==> config.mk <==
export PLATFORM = asap7
export DESIGN_NAME = counter_item_store
export DESIGN_NICKNAME = d
export VERILOG_FILES = /design/src/rtl/counter_item_store.sv
export SDC_FILE = /design/constraint.sdc
export NUM_CORES = 1
export LEC_CHECK = 0
export BUFFER_PORTS_ARGS = -buffer_cell BUFx3_ASAP7_75t_R
export CAP_MARGIN = 15
export CORE_UTILIZATION = 40
export CORNER = TC
export CTS_CLUSTER_SIZE = 40
export DETAILED_ROUTE_END_ITERATION = 16
export PLACE_DENSITY_LB_ADDON = 0.3
export SYNTH_ARGS = -nofsm -noshare
export SYNTH_HDL_FRONTEND = slang
export SYNTH_SLANG_ARGS = --single-unit
==> constraint.sdc <==
# times in ps, capacitances in fF
create_clock -name Clk -period 1350 [get_ports Clk]
set_input_delay 270 -clock Clk [delete_from_list [all_inputs] [get_ports Clk]]
set_output_delay 270 -clock Clk [all_outputs]
set_load 2 [all_outputs]
==> src/rtl/counter_item_store.sv <==
// Kitchen counter item storage: maps the touched counter to a slot and performs
// one pick-up or place per interact press, with a registered read port for the renderer.
module counter_item_store #(
    parameter int         TOP_SLOTS = 16,
    parameter int         MID_SLOTS = 9,
    parameter int         DISP_SLOT = 3,
    parameter logic [2:0] DISP_ITEM = 3'd1
) (
    input  logic       Clk,
    input  logic       Reset_n,
    input  logic       touchingFlag,
    input  logic [9:0] counterX,
    input  logic [9:0] counterY,
    input  logic       interact,
    input  logic [2:0] heldItem,
    output logic       heldLoad,
    output logic [2:0] heldNext,
    output logic       busy,
    input  logic [4:0] readSlot,
    output logic [2:0] readItem
);

    localparam int         NUM_SLOTS   = TOP_SLOTS + MID_SLOTS;
    localparam logic [4:0] NUM_SLOTS_L = 5'(NUM_SLOTS);
    localparam logic [4:0] DISP_IDX    = 5'(DISP_SLOT);
    localparam logic [4:0] MID_BASE    = 5'(TOP_SLOTS);

    typedef enum logic [1:0] {
        IDLE,
        DECODE,
        ACT,
        RELEASE
    } state_t;

    state_t     state;
    logic       interactPrev;
    logic [9:0] capX;
    logic [9:0] capY;
    logic [2:0] capHeld;
    logic [4:0] slotIdx;
    logic [2:0] slots [0:NUM_SLOTS-1];

    logic       press;
    logic [9:0] xOff;
    logic [9:0] kVal;
    logic [9:0] xRem;
    logic       decValid;
    logic [4:0] decIdx;
    logic [2:0] curSlot;

    assign press   = interact & ~interactPrev;
    assign curSlot = slots[slotIdx];

    // Counters sit on a 40-pixel pitch starting at X = 20; only two rows exist.
    always_comb begin
        xOff     = capX - 10'd20;
        kVal     = xOff / 10'd40;
        xRem     = xOff % 10'd40;
        decValid = 1'b0;
        decIdx   = 5'd0;
        if (capX >= 10'd20 && xRem == 10'd0) begin
            if (capY == 10'd100 && kVal < 10'(TOP_SLOTS)) begin
                decValid = 1'b1;
                decIdx   = kVal[4:0];
            end else if (capY == 10'd220 && kVal < 10'(MID_SLOTS)) begin
                decValid = 1'b1;
                decIdx   = kVal[4:0] + MID_BASE;
            end
        end
    end

    always_ff @(posedge Clk or negedge Reset_n) begin
        if (!Reset_n) begin
            state        <= IDLE;
            interactPrev <= 1'b0;
            capX         <= 10'd0;
            capY         <= 10'd0;
            capHeld      <= 3'd0;
            slotIdx      <= 5'd0;
            heldLoad     <= 1'b0;
            heldNext     <= 3'd0;
            busy         <= 1'b0;
            readItem     <= 3'd0;
            for (int i = 0; i < NUM_SLOTS; i++) begin
                slots[i] <= (i == DISP_SLOT) ? DISP_ITEM : 3'd0;
            end
        end else begin
            interactPrev <= interact;
            heldLoad     <= 1'b0;
            // Read happens before this edge's write lands, so a same-edge read sees the old value.
            readItem     <= (readSlot < NUM_SLOTS_L) ? slots[readSlot] : 3'd0;

            case (state)
                IDLE: begin
                    if (press && touchingFlag) begin
                        capX    <= counterX;
                        capY    <= counterY;
                        capHeld <= heldItem;
                        busy    <= 1'b1;
                        state   <= DECODE;
                    end
                end
                DECODE: begin
                    if (decValid) begin
                        slotIdx <= decIdx;
                        state   <= ACT;
                    end else begin
                        state <= RELEASE;
                    end
                end
                ACT: begin
                    if (capHeld == 3'd0 && curSlot != 3'd0) begin
                        heldLoad <= 1'b1;
                        heldNext <= curSlot;
                        if (slotIdx != DISP_IDX) begin
                            slots[slotIdx] <= 3'd0;
                        end
                    end else if (capHeld != 3'd0 && curSlot == 3'd0) begin
                        heldLoad       <= 1'b1;
                        heldNext       <= 3'd0;
                        slots[slotIdx] <= capHeld;
                    end
                    state <= RELEASE;
                end
                RELEASE: begin
                    if (!interact) begin
                        busy  <= 1'b0;
                        state <= IDLE;
                    end
                end
                default: begin
                    busy  <= 1'b0;
                    state <= IDLE;
                end
            endcase
        end
    end

endmodule
# Yosys cells after proc, flatten, opt, wreduce, memory -nomap -nowiden
# Cells that the tools add are included.
dict set report op_classes {
  n_mul 0
  shift 0
  muxes 31
  n_div 2
  n_reduce_logical 21
  eq_ne 9
  addsub 2
  bitwise 6
  order_cmp 7
}
# op count
set op_table {}
lappend op_table {{$mux W75} 3}
lappend op_table {{$and A75 B75 Y75} 1}
lappend op_table {{$bwmux W75} 1}
lappend op_table {{$not A75 Y75} 1}
lappend op_table {{$bmux W3 S5} 2}
lappend op_table {{$mux W3} 8}
lappend op_table {{$demux W3 S5} 1}
lappend op_table {{$mux W5} 3}
lappend op_table {{$ge A6 B6 Y1 const B} 2}
lappend op_table {{$not A5 Y6} 2}
lappend op_table {{$div A10 B6 Y10 const B} 1}
lappend op_table {{$eq A10 B7 Y1 const B} 1}
lappend op_table {{$eq A10 B8 Y1 const B} 1}
lappend op_table {{$ge A10 B5 Y1 const B} 1}
lappend op_table {{$logic_not A10 Y1} 1}
lappend op_table {{$lt A10 B4 Y1 const B} 1}
lappend op_table {{$lt A10 B5 Y1 const B} 1}
lappend op_table {{$mod A10 B6 Y10 const B} 1}
lappend op_table {{$sub A10 B5 Y10 const B} 1}
lappend op_table {{$mux W1} 9}
lappend op_table {{$pmux W2 S4} 1}
lappend op_table {{$reduce_and A2 Y1} 4}
lappend op_table {{$logic_and A1 B1 Y1} 7}
lappend op_table {{$logic_not A3 Y1} 2}
lappend op_table {{16 further kinds} 22}
dict set report totals {
  reg_bits 114
  romBits 0
  latch_bits 0
  elab_cells 113
  ramBits 0
  memories 0
  input_bits 32
}

# Longest topological paths before layout
# Gate-level depths: netlist of the first run.
dict set report logic_depth {
  word_depth 9
  depth_mapped 14
  ltp_nobuf 10
}

# Worst setup path after synthesis of the first run
# Ideal clock, no wire load.
dict set report synth_path {
  path_kind {input-to-reg}
  start {in readSlot[0]}
  end {reg readItem[1]}
  path_slack_ps 850.6
  t_arrival_ps 480.6
  path_buffers 2
  path_stages 8
  path_cell_list {BUFx2 > INVx1 > BUFx2 > AO21x1 > OA211x2 > OR3x1 > AO32x1 > INVx1}
}
dict set report synth_between {
  elab_chain_len 5
  elab_cells_between_ends 6
}
# item line
set synth_rtl {}
lappend synth_rtl {{start, declared} 19} ;# input logic [4:0] readSlot,
lappend synth_rtl {{$not A5 Y6 (not written as such)} 91} ;# readItem <= (readSlot < NUM_SLOTS_L) ? slots[readSlot] : 3'd0;
lappend synth_rtl {{$bmux W3 S5} 91}
lappend synth_rtl {{$mux W3 (not written as such) (2 in series)} 91}
lappend synth_rtl {{$mux W3 *} 91}
lappend synth_rtl {{end signal, assigned} 91}
lappend synth_rtl {{end, declared} 20} ;# output logic [2:0] readItem
# Every way passes the cells marked *; elsewhere a longest branch is shown, timed or not. The select of a mux whose other input is x is not followed.
# A chain may end at the register's enable or synchronous reset.

# Final worst setup path of the first run
dict set report layout_path {
  start {reg slotIdx[0]}
  end {reg slots[10] (netlist bit)}
}
dict set report layout_between {
  elab_chain_len 9
  elab_cells_between_ends 23
}
# item line
set layout_rtl {}
lappend layout_rtl {{start, declared} 40} ;# logic [4:0] slotIdx;
lappend layout_rtl {{start signal, assigned} 105} ;# slotIdx <= decIdx;
lappend layout_rtl {{$not A5 Y6 (not written as such)} {52, 116, 121}}
lappend layout_rtl {{$ge A6 B6 Y1 (not written as such) / $lt A6 B1 Y1 (equally long branches)} {116, 121}}
lappend layout_rtl {{$logic_and A1 B1 Y1 (not written as such)} {116, 121}}
lappend layout_rtl {{$mux W3 (not written as such)} {116, 121}}
lappend layout_rtl {{$demux W3 S5} {116, 121}}
lappend layout_rtl {{$not A75 Y75 (no source line)} -}
lappend layout_rtl {{$and A75 B75 Y75 (no source line)} -}
lappend layout_rtl {{$mux W75} 115} ;# if (slotIdx != DISP_IDX) begin
lappend layout_rtl {{$mux W75} 112} ;# if (capHeld == 3'd0 && curSlot != 3'd0) begin
lappend layout_rtl {{end signal, assigned by index} 85} ;# slots[i] <= (i == DISP_SLOT) ? DISP_ITEM : 3'd0;
lappend layout_rtl {{end signal, assigned by index} 121} ;# slots[slotIdx] <= capHeld;
lappend layout_rtl {{end, declared} 41} ;# logic [2:0] slots [0:NUM_SLOTS-1];
# Parallel ways exist; a longest one is shown, timed or not. The select of a mux whose other input is x is not followed.

==> reports/qor.yml, run 1 <==
hp-class: "register to register"
skew_ps: 7.80
design.core.area_um2: 285
syn_avg_cell_area_um2: 0.130
h-tree-depth: 4
powerDensity_mw_per_mm2: 3290
hold_viol: 0
slowest_stage: "DFFASRHQNx1"
status: "completed"
yosysTopAreaCellShare_pct: 37.2
yosysWarnings: 1
root_buffer: "BUFx4"
setup_viol: 0
setup_slack_ps: 623
maxSlewHeadroom_pct: 24.2
maxSlewViolCount: 0
fin_util_pct: 44.9
crit_path_start: "slotIdx[0]"
critPathKind: "register to register"
die_area_um2: 362
postCtsSetupRepairBufs: 0
routed_via_density: 7.57
drt_iter0_drc: 222
drt.antenna.violating_nets: 0
cts_tree: "built"
via_count: 8587
place_ws_ps: 644
whs_path_depth: 1
placementRows: 62
ys_types: 42
cp.arrival_ps: 791
worstHoldStart: "slots[25]"
floorplan.io_pins: 40
cts_sinks: 114
fillers: 1497
p_leak_nw: 97.0
drt-total-wl_um: 2570
synth_most_common_cell: "DFFASRHQNx1"
synth-async-reset-ratio_pct: 100
yosys.area.top_type: "DFFASRHQNx1"
required_ps: 1413
ys_top_cells_by_count: "DFFASRHQNx1, NAND2x1, AO21x1"
critPathCaptureType: "register"
synth_area_um2: 116
grt_pass1_vias: 7690
layout-drive-gt1-share_pct: 28.8
cp-start-kind: "register"
die_y_um: 19.0
cpPeakStageDelay_ps: 117
grt_pass1_wl_um: 4040
areaGrowthSynthToFinish_pct: 10.0
start_util_pct: 40.8
fp.dieW_um: 19.0
wl_per_cell_um: 2.26
clkSlewWorstSetupHoldPaths_ps: 15
ctsHoldBuffers: 0
cts_buffers: 17
syn_inst: 896
synth_seq_cells: 114
ir_drop_mv: 0.994
diodes: 0
cts_resized: 0
tns_ps: 0
grt_max_degree: 77
gr-total-overflow: 0
drc: 0
firstDrtPassIters: 4
ys.flop_type: "DFFASRHQNx1"
timing.critical_path.cells: "INVx1, OA211x2, AO21x1, AO222x2, OR3x1, OR4x1, AND2x2, OAI21x1, BUFx3, OR2x2, OA21x2"
rsz0062_at_grt: "false"
clk_latency_ps: 87
cap_violations: 0
dp_hpwl_um: 1780
layout.nets: 1030
io_buffers: 39
cp_max_fo: 36
worst_pin_slew_ps: 243
fin_crit_ps: 727
whs_endpoint: "slots[25]"
ys_seq_area_share_pct: 37.2
reg2reg_slack_ps: 623
max_freq_mhz: 1370
r2r.worst_path.cells: 11
yosys-top-cells-area: "DFFASRHQNx1, OA21x2, NAND2x1, AO21x1, OA211x2"
r2r_start: "slotIdx[0]"
grt_usage_pct: 8.75
cts_buffer_depth: 2
gp_congestion: 0.569
min_period_over_period_pct: 53.9
r2r-end: "slots[10]"
==> state kept, by name, summed over array words and instances, names as in the netlist, 2 cells and up <==
signal and count:
state 2, slots 75, readItem 3, capX 10, heldNext 3, capY 10, slotIdx 5, capHeld 3
==> power by group <==
group | leakage (nW) | switching (mW) | internal, mW
clock network | 7.29 | 0.0487 | 0.0652
logic | 72.3 | 0.0977 | 0.0876
registers | 17.4 | 0.0316 | 0.0891
==> worst max path at each step <==
stage / to / cells after the start
floorplan: readItem[1] / 8
global route: slots[9] / 11
detailed placement: slots[19] / 11
CTS: slots[19] / 11
global placement: slots[34] / 11
finish: slots[10] / 11
==> per-stage QoR <==
step           instances  cell area, um^2  power, mW  hold slack [ps]
2_1_floorplan       1009              121      0.292             59.5
3_3_place_gp        1103              122      0.306             61.7
3_5_place_dp        1103              122      0.307             62.1
4_1_cts             1135              128      0.420             61.7
5_1_grt             1135              128      0.435             63.5
6_report            1135              128      0.420             61.4
==> logic make-up (layout without fill, tap and decap cells) <==
group	after synthesis	after routing	share of synthesized area [%]
AOI/OAI and AO/OA	339	339	31.5
xor gates and xnor gates	7	7	0.979
adders and majority gates	3	3	0.339
buffers and inverters	159	161	8.58
DFF	114	114	37.2
other	1	114	0.0377
and+or+nand+nor	273	273	21.3
==> cells in the final DEF, fill, tap and decap left out, drive strengths merged, types with 28 or more instances in the layout <==
cell       netlist  routed
OR3             28      28
AOI21           28      28
BUF             73      63
NOR2            41      41
AO21            98      98
INV             86      96
OA211           61      61
NAND2          100     100
DFFASRHQN      114     114
OA21            96      96
TIEHI            1     114
OAI21           30      30
AND3            31      31
==> metal layers <==
metal	up-vias	track usage [%]	wire, um
M7	-	0	0
M6	0	0	0
M5	0	1.43	20
M4	23	2.87	289
M3	498	16.9	1250
M2	4862	21.6	1010
M1	3204	-	-
==> worst max-delay path, delay by kind of cell, from the launching register on <==
kind | cells | cell delay [ps]
flip-flops | 1 | 117
AND/OR/NAND/NOR | 4 | 157
buffers and inverters | 2 | 163
AO/OA/AOI/OAI | 5 | 229
==> cell type report <==
cell class | instances | area, um^2 | share of cell area [%]
multi-input combinational | 622 | 62.9 | 49.2
sequential | 114 | 43.2 | 33.8
tie | 114 | 4.99 | 3.90
clock buffer | 20 | 3.95 | 3.09
inverter | 86 | 3.78 | 2.95
timing repair buffer | 43 | 3.76 | 2.94
tap | 124 | 3.62 | 2.83
clock inverter | 12 | 1.57 | 1.23
(Power assumes the default switching activity.)
==> run 2, diff against run 1 <==
- ABC_AREA: not set -> 1
- clock period: 1350 -> 670 ps (I/O delays scaled with it)
==> reports/qor.yml, run 2 <==
gp_congestion: 0.597  # was 0.569
start_util_pct: 40.4  # was 40.8%
grt_max_degree: 95  # was 77
hold_viol: 0  # unchanged
yosysWarnings: 1  # unchanged
min_period_over_period_pct: 88.4  # was 53.9%
ys_seq_area_share_pct: 31.6  # was 37.2%
fp.dieW_um: 20.5  # was 19.0 um
cts_buffers: 17  # unchanged
tns_ps: 0  # unchanged
cpPeakStageDelay_ps: 85  # was 117 ps
drt.antenna.violating_nets: 0  # unchanged
hp-class: "primary input to register"  # was register to register
yosys-top-cells-area: "DFFASRHQNx1, NAND2x1, AO21x1, OA22x2, OR3x1"  # was DFFASRHQNx1, OA21x2, NAND2x1, AO21x1, OA211x2
floorplan.io_pins: 40  # unchanged
clk_latency_ps: 87  # about the same
fin_crit_ps: 592  # was 727 ps
wl_per_cell_um: 2.03  # was 2.26 um
cp-start-kind: "register"  # unchanged
cp.depth: 17  # was 11
p_sw_share_pct: 49.9  # was 42.4%
ys_types: 36  # was 42
fillers: 1764  # was 1,497
yosys.area.top_type: "DFFASRHQNx1"  # unchanged
status: "completed"  # unchanged
required_ps: 736  # was 1413 ps
cts_buffer_depth: 2  # unchanged
p_int_mw: 0.548  # was 0.242 mW
grt_pass1_wl_um: 4550  # was 4040 um
via_count: 10100  # was 8,587
r2r.worst_path.cells: 17  # was 11
drc: 0  # unchanged
reg2reg_slack_ps: 78  # was 623 ps
cp_num_buf_inv: 1  # was 2
design.core.area_um2: 339  # was 285 um^2
power_frac_comb_pct: 59.3  # was 44.1%
grt_usage_pct: 8.56  # was 8.75%
dpl_cell_area_um2: 146  # was 122 um^2
layout.nets: 1294  # was 1,030
r2r-end: "slotIdx[1]"  # was slots[10]
p_clk_share_pct: 21.2  # was 27.1%
cp_max_fo: 6  # was 36
synth_seq_cells: 114  # unchanged
rsz0062_at_grt: "false"  # unchanged
critPathCaptureType: "register"  # unchanged
final_common_cell: "NAND2x1"
powerDensity_mw_per_mm2: 7220  # was 3290 mW/mm^2
gr-total-overflow: 0  # unchanged
route.m3.wl_um: 1410  # was 1250 um
dp_hpwl_um: 2020  # was 1780 um
die_area_um2: 420  # was 362 um^2
p_leak_nw: 117  # was 97.0 nW
areaGrowthSynthToFinish_pct: 10.6  # was 10.0%
grt_pass1_vias: 9161  # was 7,690
crit_end: "slotIdx[1]"  # was slots[10]
wl_m4_um: 248  # was 289 um
syn_inst: 1139  # was 896
postCtsSetupRepairBufs: 0  # unchanged
power.switching_mw: 0.546  # was 0.178 mW
crit_path_start: "capX[2]"  # was slotIdx[0]
clkSlewWorstSetupHoldPaths_ps: 15  # about the same
ys_top_cells_by_count: "NAND2x1, INVx1, AO21x1"  # was DFFASRHQNx1, NAND2x1, AO21x1
diodes: 0  # unchanged
routed_via_density: 7.16  # was 7.57
drt_iter0_drc: 226  # was 222
layout-drive-gt1-share_pct: 20.8  # was 28.8%
firstDrtPassIters: 5  # was 4
synth_most_common_cell: "NAND2x1"  # was DFFASRHQNx1
h-tree-depth: 4  # unchanged
drt-total-wl_um: 2870  # was 2570 um
cts_sinks: 114  # unchanged
path_common_cell: "AOI21x1"
mostFrequentLayoutCells: "NAND2x1, INVx1, AO21x1"  # was DFFASRHQNx1, TIEHIx1, NAND2x1
max_freq_mhz: 1690  # was 1370 MHz
slowest_stage: "DFFASRHQNx1"  # unchanged
ir_drop_mv: 4.66  # was 0.994 mV
cts_resized: 0  # unchanged
largest_register_ffs: 75  # unchanged
top_regs: "slots (75), capX (10), capY (10)"  # unchanged
synth-async-reset-ratio_pct: 100  # unchanged
setup_viol: 0  # unchanged
timing.critical_path.cells: "NAND2x2, AOI21x1, AOI21x1, NOR3x1, NOR2x2, AOI211x1, OAI21x1, AOI21x1, XOR2x2, XOR2x1, AND4x1, NAND2x1, NOR2x2, INVx2, AOI21x1, AOI21x1, NOR2x2"  # was INVx1, OA211x2, AO21x1, AO222x2, OR3x1, OR4x1, AND2x2, OAI21x1, BUFx3, OR2x2, OA21x2
skew_ps: 6.28  # was 7.80 ps
regMostFlops: "slots"  # unchanged
critPathKind: "register to register"  # unchanged
maxSlewHeadroom_pct: 33.7  # was 24.2%
root_buffer: "BUFx4"  # unchanged
fin_area_um2: 151  # was 128 um^2
worst_pin_slew_ps: 212  # was 243 ps
placementRows: 68  # was 62
r2r_start: "capX[2]"  # was slotIdx[0]
ctsHoldBuffers: 0  # unchanged
cts_tree: "built"  # unchanged
power_frac_seq_pct: 19.5  # was 28.8%
cp.arrival_ps: 658  # was 791 ps
cp_top_family: "compound AO/OA/AOI/OAI gates"  # unchanged
cap_violations: 0  # unchanged
m2_length_um: 1160  # was 1010 um
syn_avg_cell_area_um2: 0.120  # was 0.130 um^2
maxSlewViolCount: 0  # unchanged
die_y_um: 20.5  # was 19.0 um
yosysTopAreaCellShare_pct: 31.6  # was 37.2%
io_buffers: 39  # unchanged
synth_area_um2: 137  # was 116 um^2
ys.flop_type: "DFFASRHQNx1"  # unchanged
[run 2: cell types whose count changed in the layout (fill, tap and decap cells not counted), sizes merged, moves of 55 or more]
cell / change
INV: +71
OA22: +70
OA211: -58
OR3: +55
NAND2: +108
OA21: -64
[run 2: per-stage QoR]
stage | std cells | util, % | setup WS [ps] | hold slack, ps | power, mW
6_report | 1411 | 44.7 | 78.0 | 50.8 | 1.09
5_1_grt | 1411 | 44.7 | 51.8 | 43.5 | 1.14
4_1_cts | 1411 | 44.7 | 73.0 | 45.0 | 1.10
3_5_place_dp | 1379 | 43.1 | 79.5 | 57.0 | 0.868
3_3_place_gp | 1379 | 43.1 | 90.7 | 57.2 | 0.865
2_1_floorplan | 1252 | - | 113 | 54.8 | 0.800
[run 2: final cells by class]
cell class	count	area, um^2	area share [%]
multi-input combinational	803	82.0	54.2
sequential	114	43.2	28.5
inverter	157	7.00	4.62
timing repair buffer	55	5.04	3.33
tie	114	4.99	3.29
clock buffer	22	4.30	2.84
tap	136	3.97	2.62
clock inverter	10	0.875	0.578
[run 2: worst reg2reg max path, stage by stage, from the launching register on]
cell	delay (ps)
DFFASRHQNx1	85
NAND2x2	27
AOI21x1	20
AOI21x1	28
NOR3x1	38
NOR2x2	28
AOI211x1	51
OAI21x1	36
AOI21x1	33
XOR2x2	51
XOR2x1	24
AND4x1	31
NAND2x1	19
NOR2x2	22
INVx2	11
AOI21x1	32
AOI21x1	22
NOR2x2	14
[run 2: how the worst min path moves through the flow]
stage / from / endpoint / slack [ps] / depth (start not counted)
2_1_floorplan: heldNext[0] / heldNext[0] / 55 / 1
3_3_place_gp: heldNext[1] / heldNext[1] / 57 / 1
3_5_place_dp: heldNext[2] / heldNext[2] / 57 / 1
4_1_cts: interact / interactPrev / 45 / 1
5_1_grt: interact / interactPrev / 43 / 1
6_report: interact / interactPrev / 51 / 1
[run 2: cell families after synthesis]
family          count (synthesis)  share of synthesized area [%]
buf+inv                       221                           8.52
compound gates                360                           29.6
simple gates                  429                           28.7
xor+xnor                       14                           1.65
flops                         114                           31.6
other cells                     1                         0.0319
[run 2: metal layers]
layer | track usage [%] | share of wire, %
M7 | 0 | 0
M6 | 0 | 0
M5 | 1.78 | 1.5
M4 | 2.57 | 8.6
M3 | 16.9 | 49
M2 | 20.5 | 41
[run 2: power by group through the flow]
stage               combinational [mW]  clock [mW]  sequential [mW]
detailed placement               0.651           0            0.217
global route                     0.685       0.244            0.216
global placement                 0.648           0            0.217
floorplan                        0.590           0            0.210
CTS                              0.652       0.235            0.214
finish                           0.648       0.232            0.213
==> run 3, diff against run 2 <==
- CORE_UTILIZATION: 40 -> 51
- TNS_END_PERCENT: not set -> 30
==> reports/qor.yml, run 3 (synthesized netlist as in run 2, its figures left out) <==
status: "completed"  # unchanged
floorplan.io_pins: 40  # unchanged
gp_congestion: 0.573  # was 0.597
drc: 0  # unchanged
finalPower_mw: 1.09  # about the same
setup_slack_ps: 74.3  # was 78.0 ps
dp.cells: 1361  # was 1,379
clkSlewWorstSetupHoldPaths_ps: 18  # was 15 ps
drt.antenna.violating_nets: 0  # unchanged
postCtsSetupRepairBufs: 0  # unchanged
required_ps: 735  # was 736 ps
place_ws_ps: 80.5  # was 79.5 ps
top_regs: "slots (75), capX (10), capY (10)"  # unchanged
powerDensity_mw_per_mm2: 7190  # was 7220 mW/mm^2
cts_sinks: 114  # unchanged
hold_slack_ps: 49.6  # was 50.8 ps
fin_util_pct: 57.3  # was 44.7%
critPathKind: "register to register"  # unchanged
largest_register_ffs: 75  # unchanged
min_period_over_period_pct: 88.9  # was 88.4%
mostFrequentLayoutCells: "NAND2x1, INVx1, AO21x1"  # unchanged
skew_ps: 6.82  # was 6.28 ps
die_area_um2: 338  # was 420 um^2
cp_max_fo: 6  # unchanged
dpl_cell_area_um2: 146  # about the same
critPathCaptureType: "register"  # unchanged
power_frac_comb_pct: 59.6  # was 59.3%
power.switching_mw: 0.561  # was 0.546 mW
fin_cells: 1393  # was 1,411
grt_max_degree: 74  # was 95
fin_area_um2: 151  # about the same
r2r_start: "capX[2]"  # unchanged
drt_iter0_drc: 253  # was 226
drt-total-wl_um: 2800  # was 2870 um
ir_drop_mv: 5.17  # was 4.66 mV
cts_tree: "built"  # unchanged
hold_viol: 0  # unchanged
areaGrowthSynthToFinish_pct: 10.6  # about the same
reg2reg_slack_ps: 74  # was 78 ps
maxSlewHeadroom_pct: 19.1  # was 33.7%
ctsHoldBuffers: 0  # unchanged
tns_ps: 0  # unchanged
worstHoldStart: "interact"  # unchanged
r2r-end: "slotIdx[0]"  # was slotIdx[1]
routed_via_density: 7.33  # was 7.16
root_buffer: "BUFx4"  # unchanged
p_leak_nw: 116  # was 117 nW
h-tree-depth: 4  # unchanged
m4_usage_pct: 2.12  # was 2.57%
via_count: 10200  # was 10.1k
cts_buffer_depth: 2  # unchanged
power_frac_seq_pct: 19.5  # about the same
start_util_pct: 51.8  # was 40.4%
firstDrtPassIters: 4  # was 5
use_m3_pct: 21.3  # was 16.9%
cp.arrival_ps: 661  # was 658 ps
layout.nets: 1292  # was 1,294
grt_usage_pct: 10.1  # was 8.56%
whs_path_depth: 1  # unchanged
die_y_um: 18.4  # was 20.5 um
p_int_mw: 0.528  # was 0.548 mW
r2r.worst_path.cells: 17  # unchanged
p_sw_share_pct: 51.5  # was 49.9%
setup_viol: 0  # unchanged
placementRows: 60  # was 68
cap_violations: 0  # unchanged
layout-drive-gt1-share_pct: 20.7  # was 20.8%
whs_endpoint: "interactPrev"  # unchanged
grt_use_m2_pct: 23.7  # was 20.5%
regMostFlops: "slots"  # unchanged
max_freq_mhz: 1680  # was 1690 MHz
worst_pin_slew_ps: 259  # was 212 ps
diodes: 0  # unchanged
clk_latency_ps: 88  # was 87 ps
cp-start-kind: "register"  # unchanged
rsz0062_at_grt: "false"  # unchanged
dp_hpwl_um: 1960  # was 2020 um
hp-class: "primary input to register"  # unchanged
fin_crit_ps: 596  # was 592 ps
grt_pass1_wl_um: 4500  # was 4550 um
cts_resized: 0  # unchanged
wl_per_cell_um: 2.01  # was 2.03 um
design.core.area_um2: 264  # was 339 um^2
maxSlewViolCount: 0  # unchanged
top_usage_layer: "M2"  # unchanged
gr-total-overflow: 0  # unchanged
io_buffers: 39  # unchanged
final_common_cell: "NAND2x1"  # unchanged
cts_buffers: 17  # unchanged
p_clk_share_pct: 20.8  # was 21.2%
fp.dieW_um: 18.4  # was 20.5 um
grt_pass1_vias: 9201  # was 9,161
-- run 3: cell count changes in the layout (fill, tap and decap cells not counted), sizes merged --
cell and change:
BUF -6, CKINVDC +4
-- run 3: critical path, stage by stage (launching register included) --
cell and delay, ps:
DFFASRHQNx1 85, NAND2x2 26, AOI21x1 20, AOI21x1 28
NOR3x1 38, NOR2x2 28, AOI211x1 52, OAI21x1 36
AOI21x1 33, XOR2x2 50, XOR2x1 23, AND4x1 32
NAND2x1 19, NOR2x2 22, INVx2 11, AOI21x1 30
AOI21x1 21, NOR2x2 15
-- run 3: area by class of cell --
cell class | instances | area [um^2]
inverters | 157 | 7.00
tie cells | 114 | 4.99
repair buffers | 53 | 4.93
flip-flops and latches | 114 | 43.2
well taps | 120 | 3.50
clock buffers | 18 | 3.44
fillers | 1446 | 113
multi-input cells | 803 | 82.0
clock inverters | 14 | 2.35
-- run 3: how the worst max path moves through the flow --
stage | depth (start not counted) | end | slack [ps] | start
6_report | 17 | slotIdx[0] | 74 | capX[2]
5_1_grt | 17 | slotIdx[0] | 52 | capX[2]
4_1_cts | 17 | slotIdx[4] | 76 | capX[2]
3_5_place_dp | 17 | slotIdx[3] | 81 | capX[2]
3_3_place_gp | 15 | slots[63] | 89 | slotIdx[1]
2_1_floorplan | 17 | slotIdx[3] | 113 | capX[2]
-- run 3: layer usage --
layer / part of all wire (%) / up-vias / wire length (um)
M7: 0 / - / 0
M6: 0 / 0 / 0
M5: 1.2 / 0 / 35
M4: 8.9 / 37 / 248
M3: 52 / 557 / 1460
M2: 38 / 5660 / 1050
M1: - / 3963 / -
-- run 3: power by group through the flow --
stage / Sequential, mW / Clock (mW) / Combinational (mW)
floorplan: 0.210 / 0 / 0.590
global placement: 0.216 / 0 / 0.643
detailed placement: 0.217 / 0 / 0.649
CTS: 0.213 / 0.228 / 0.650
global route: 0.215 / 0.236 / 0.682
finish: 0.213 / 0.227 / 0.649
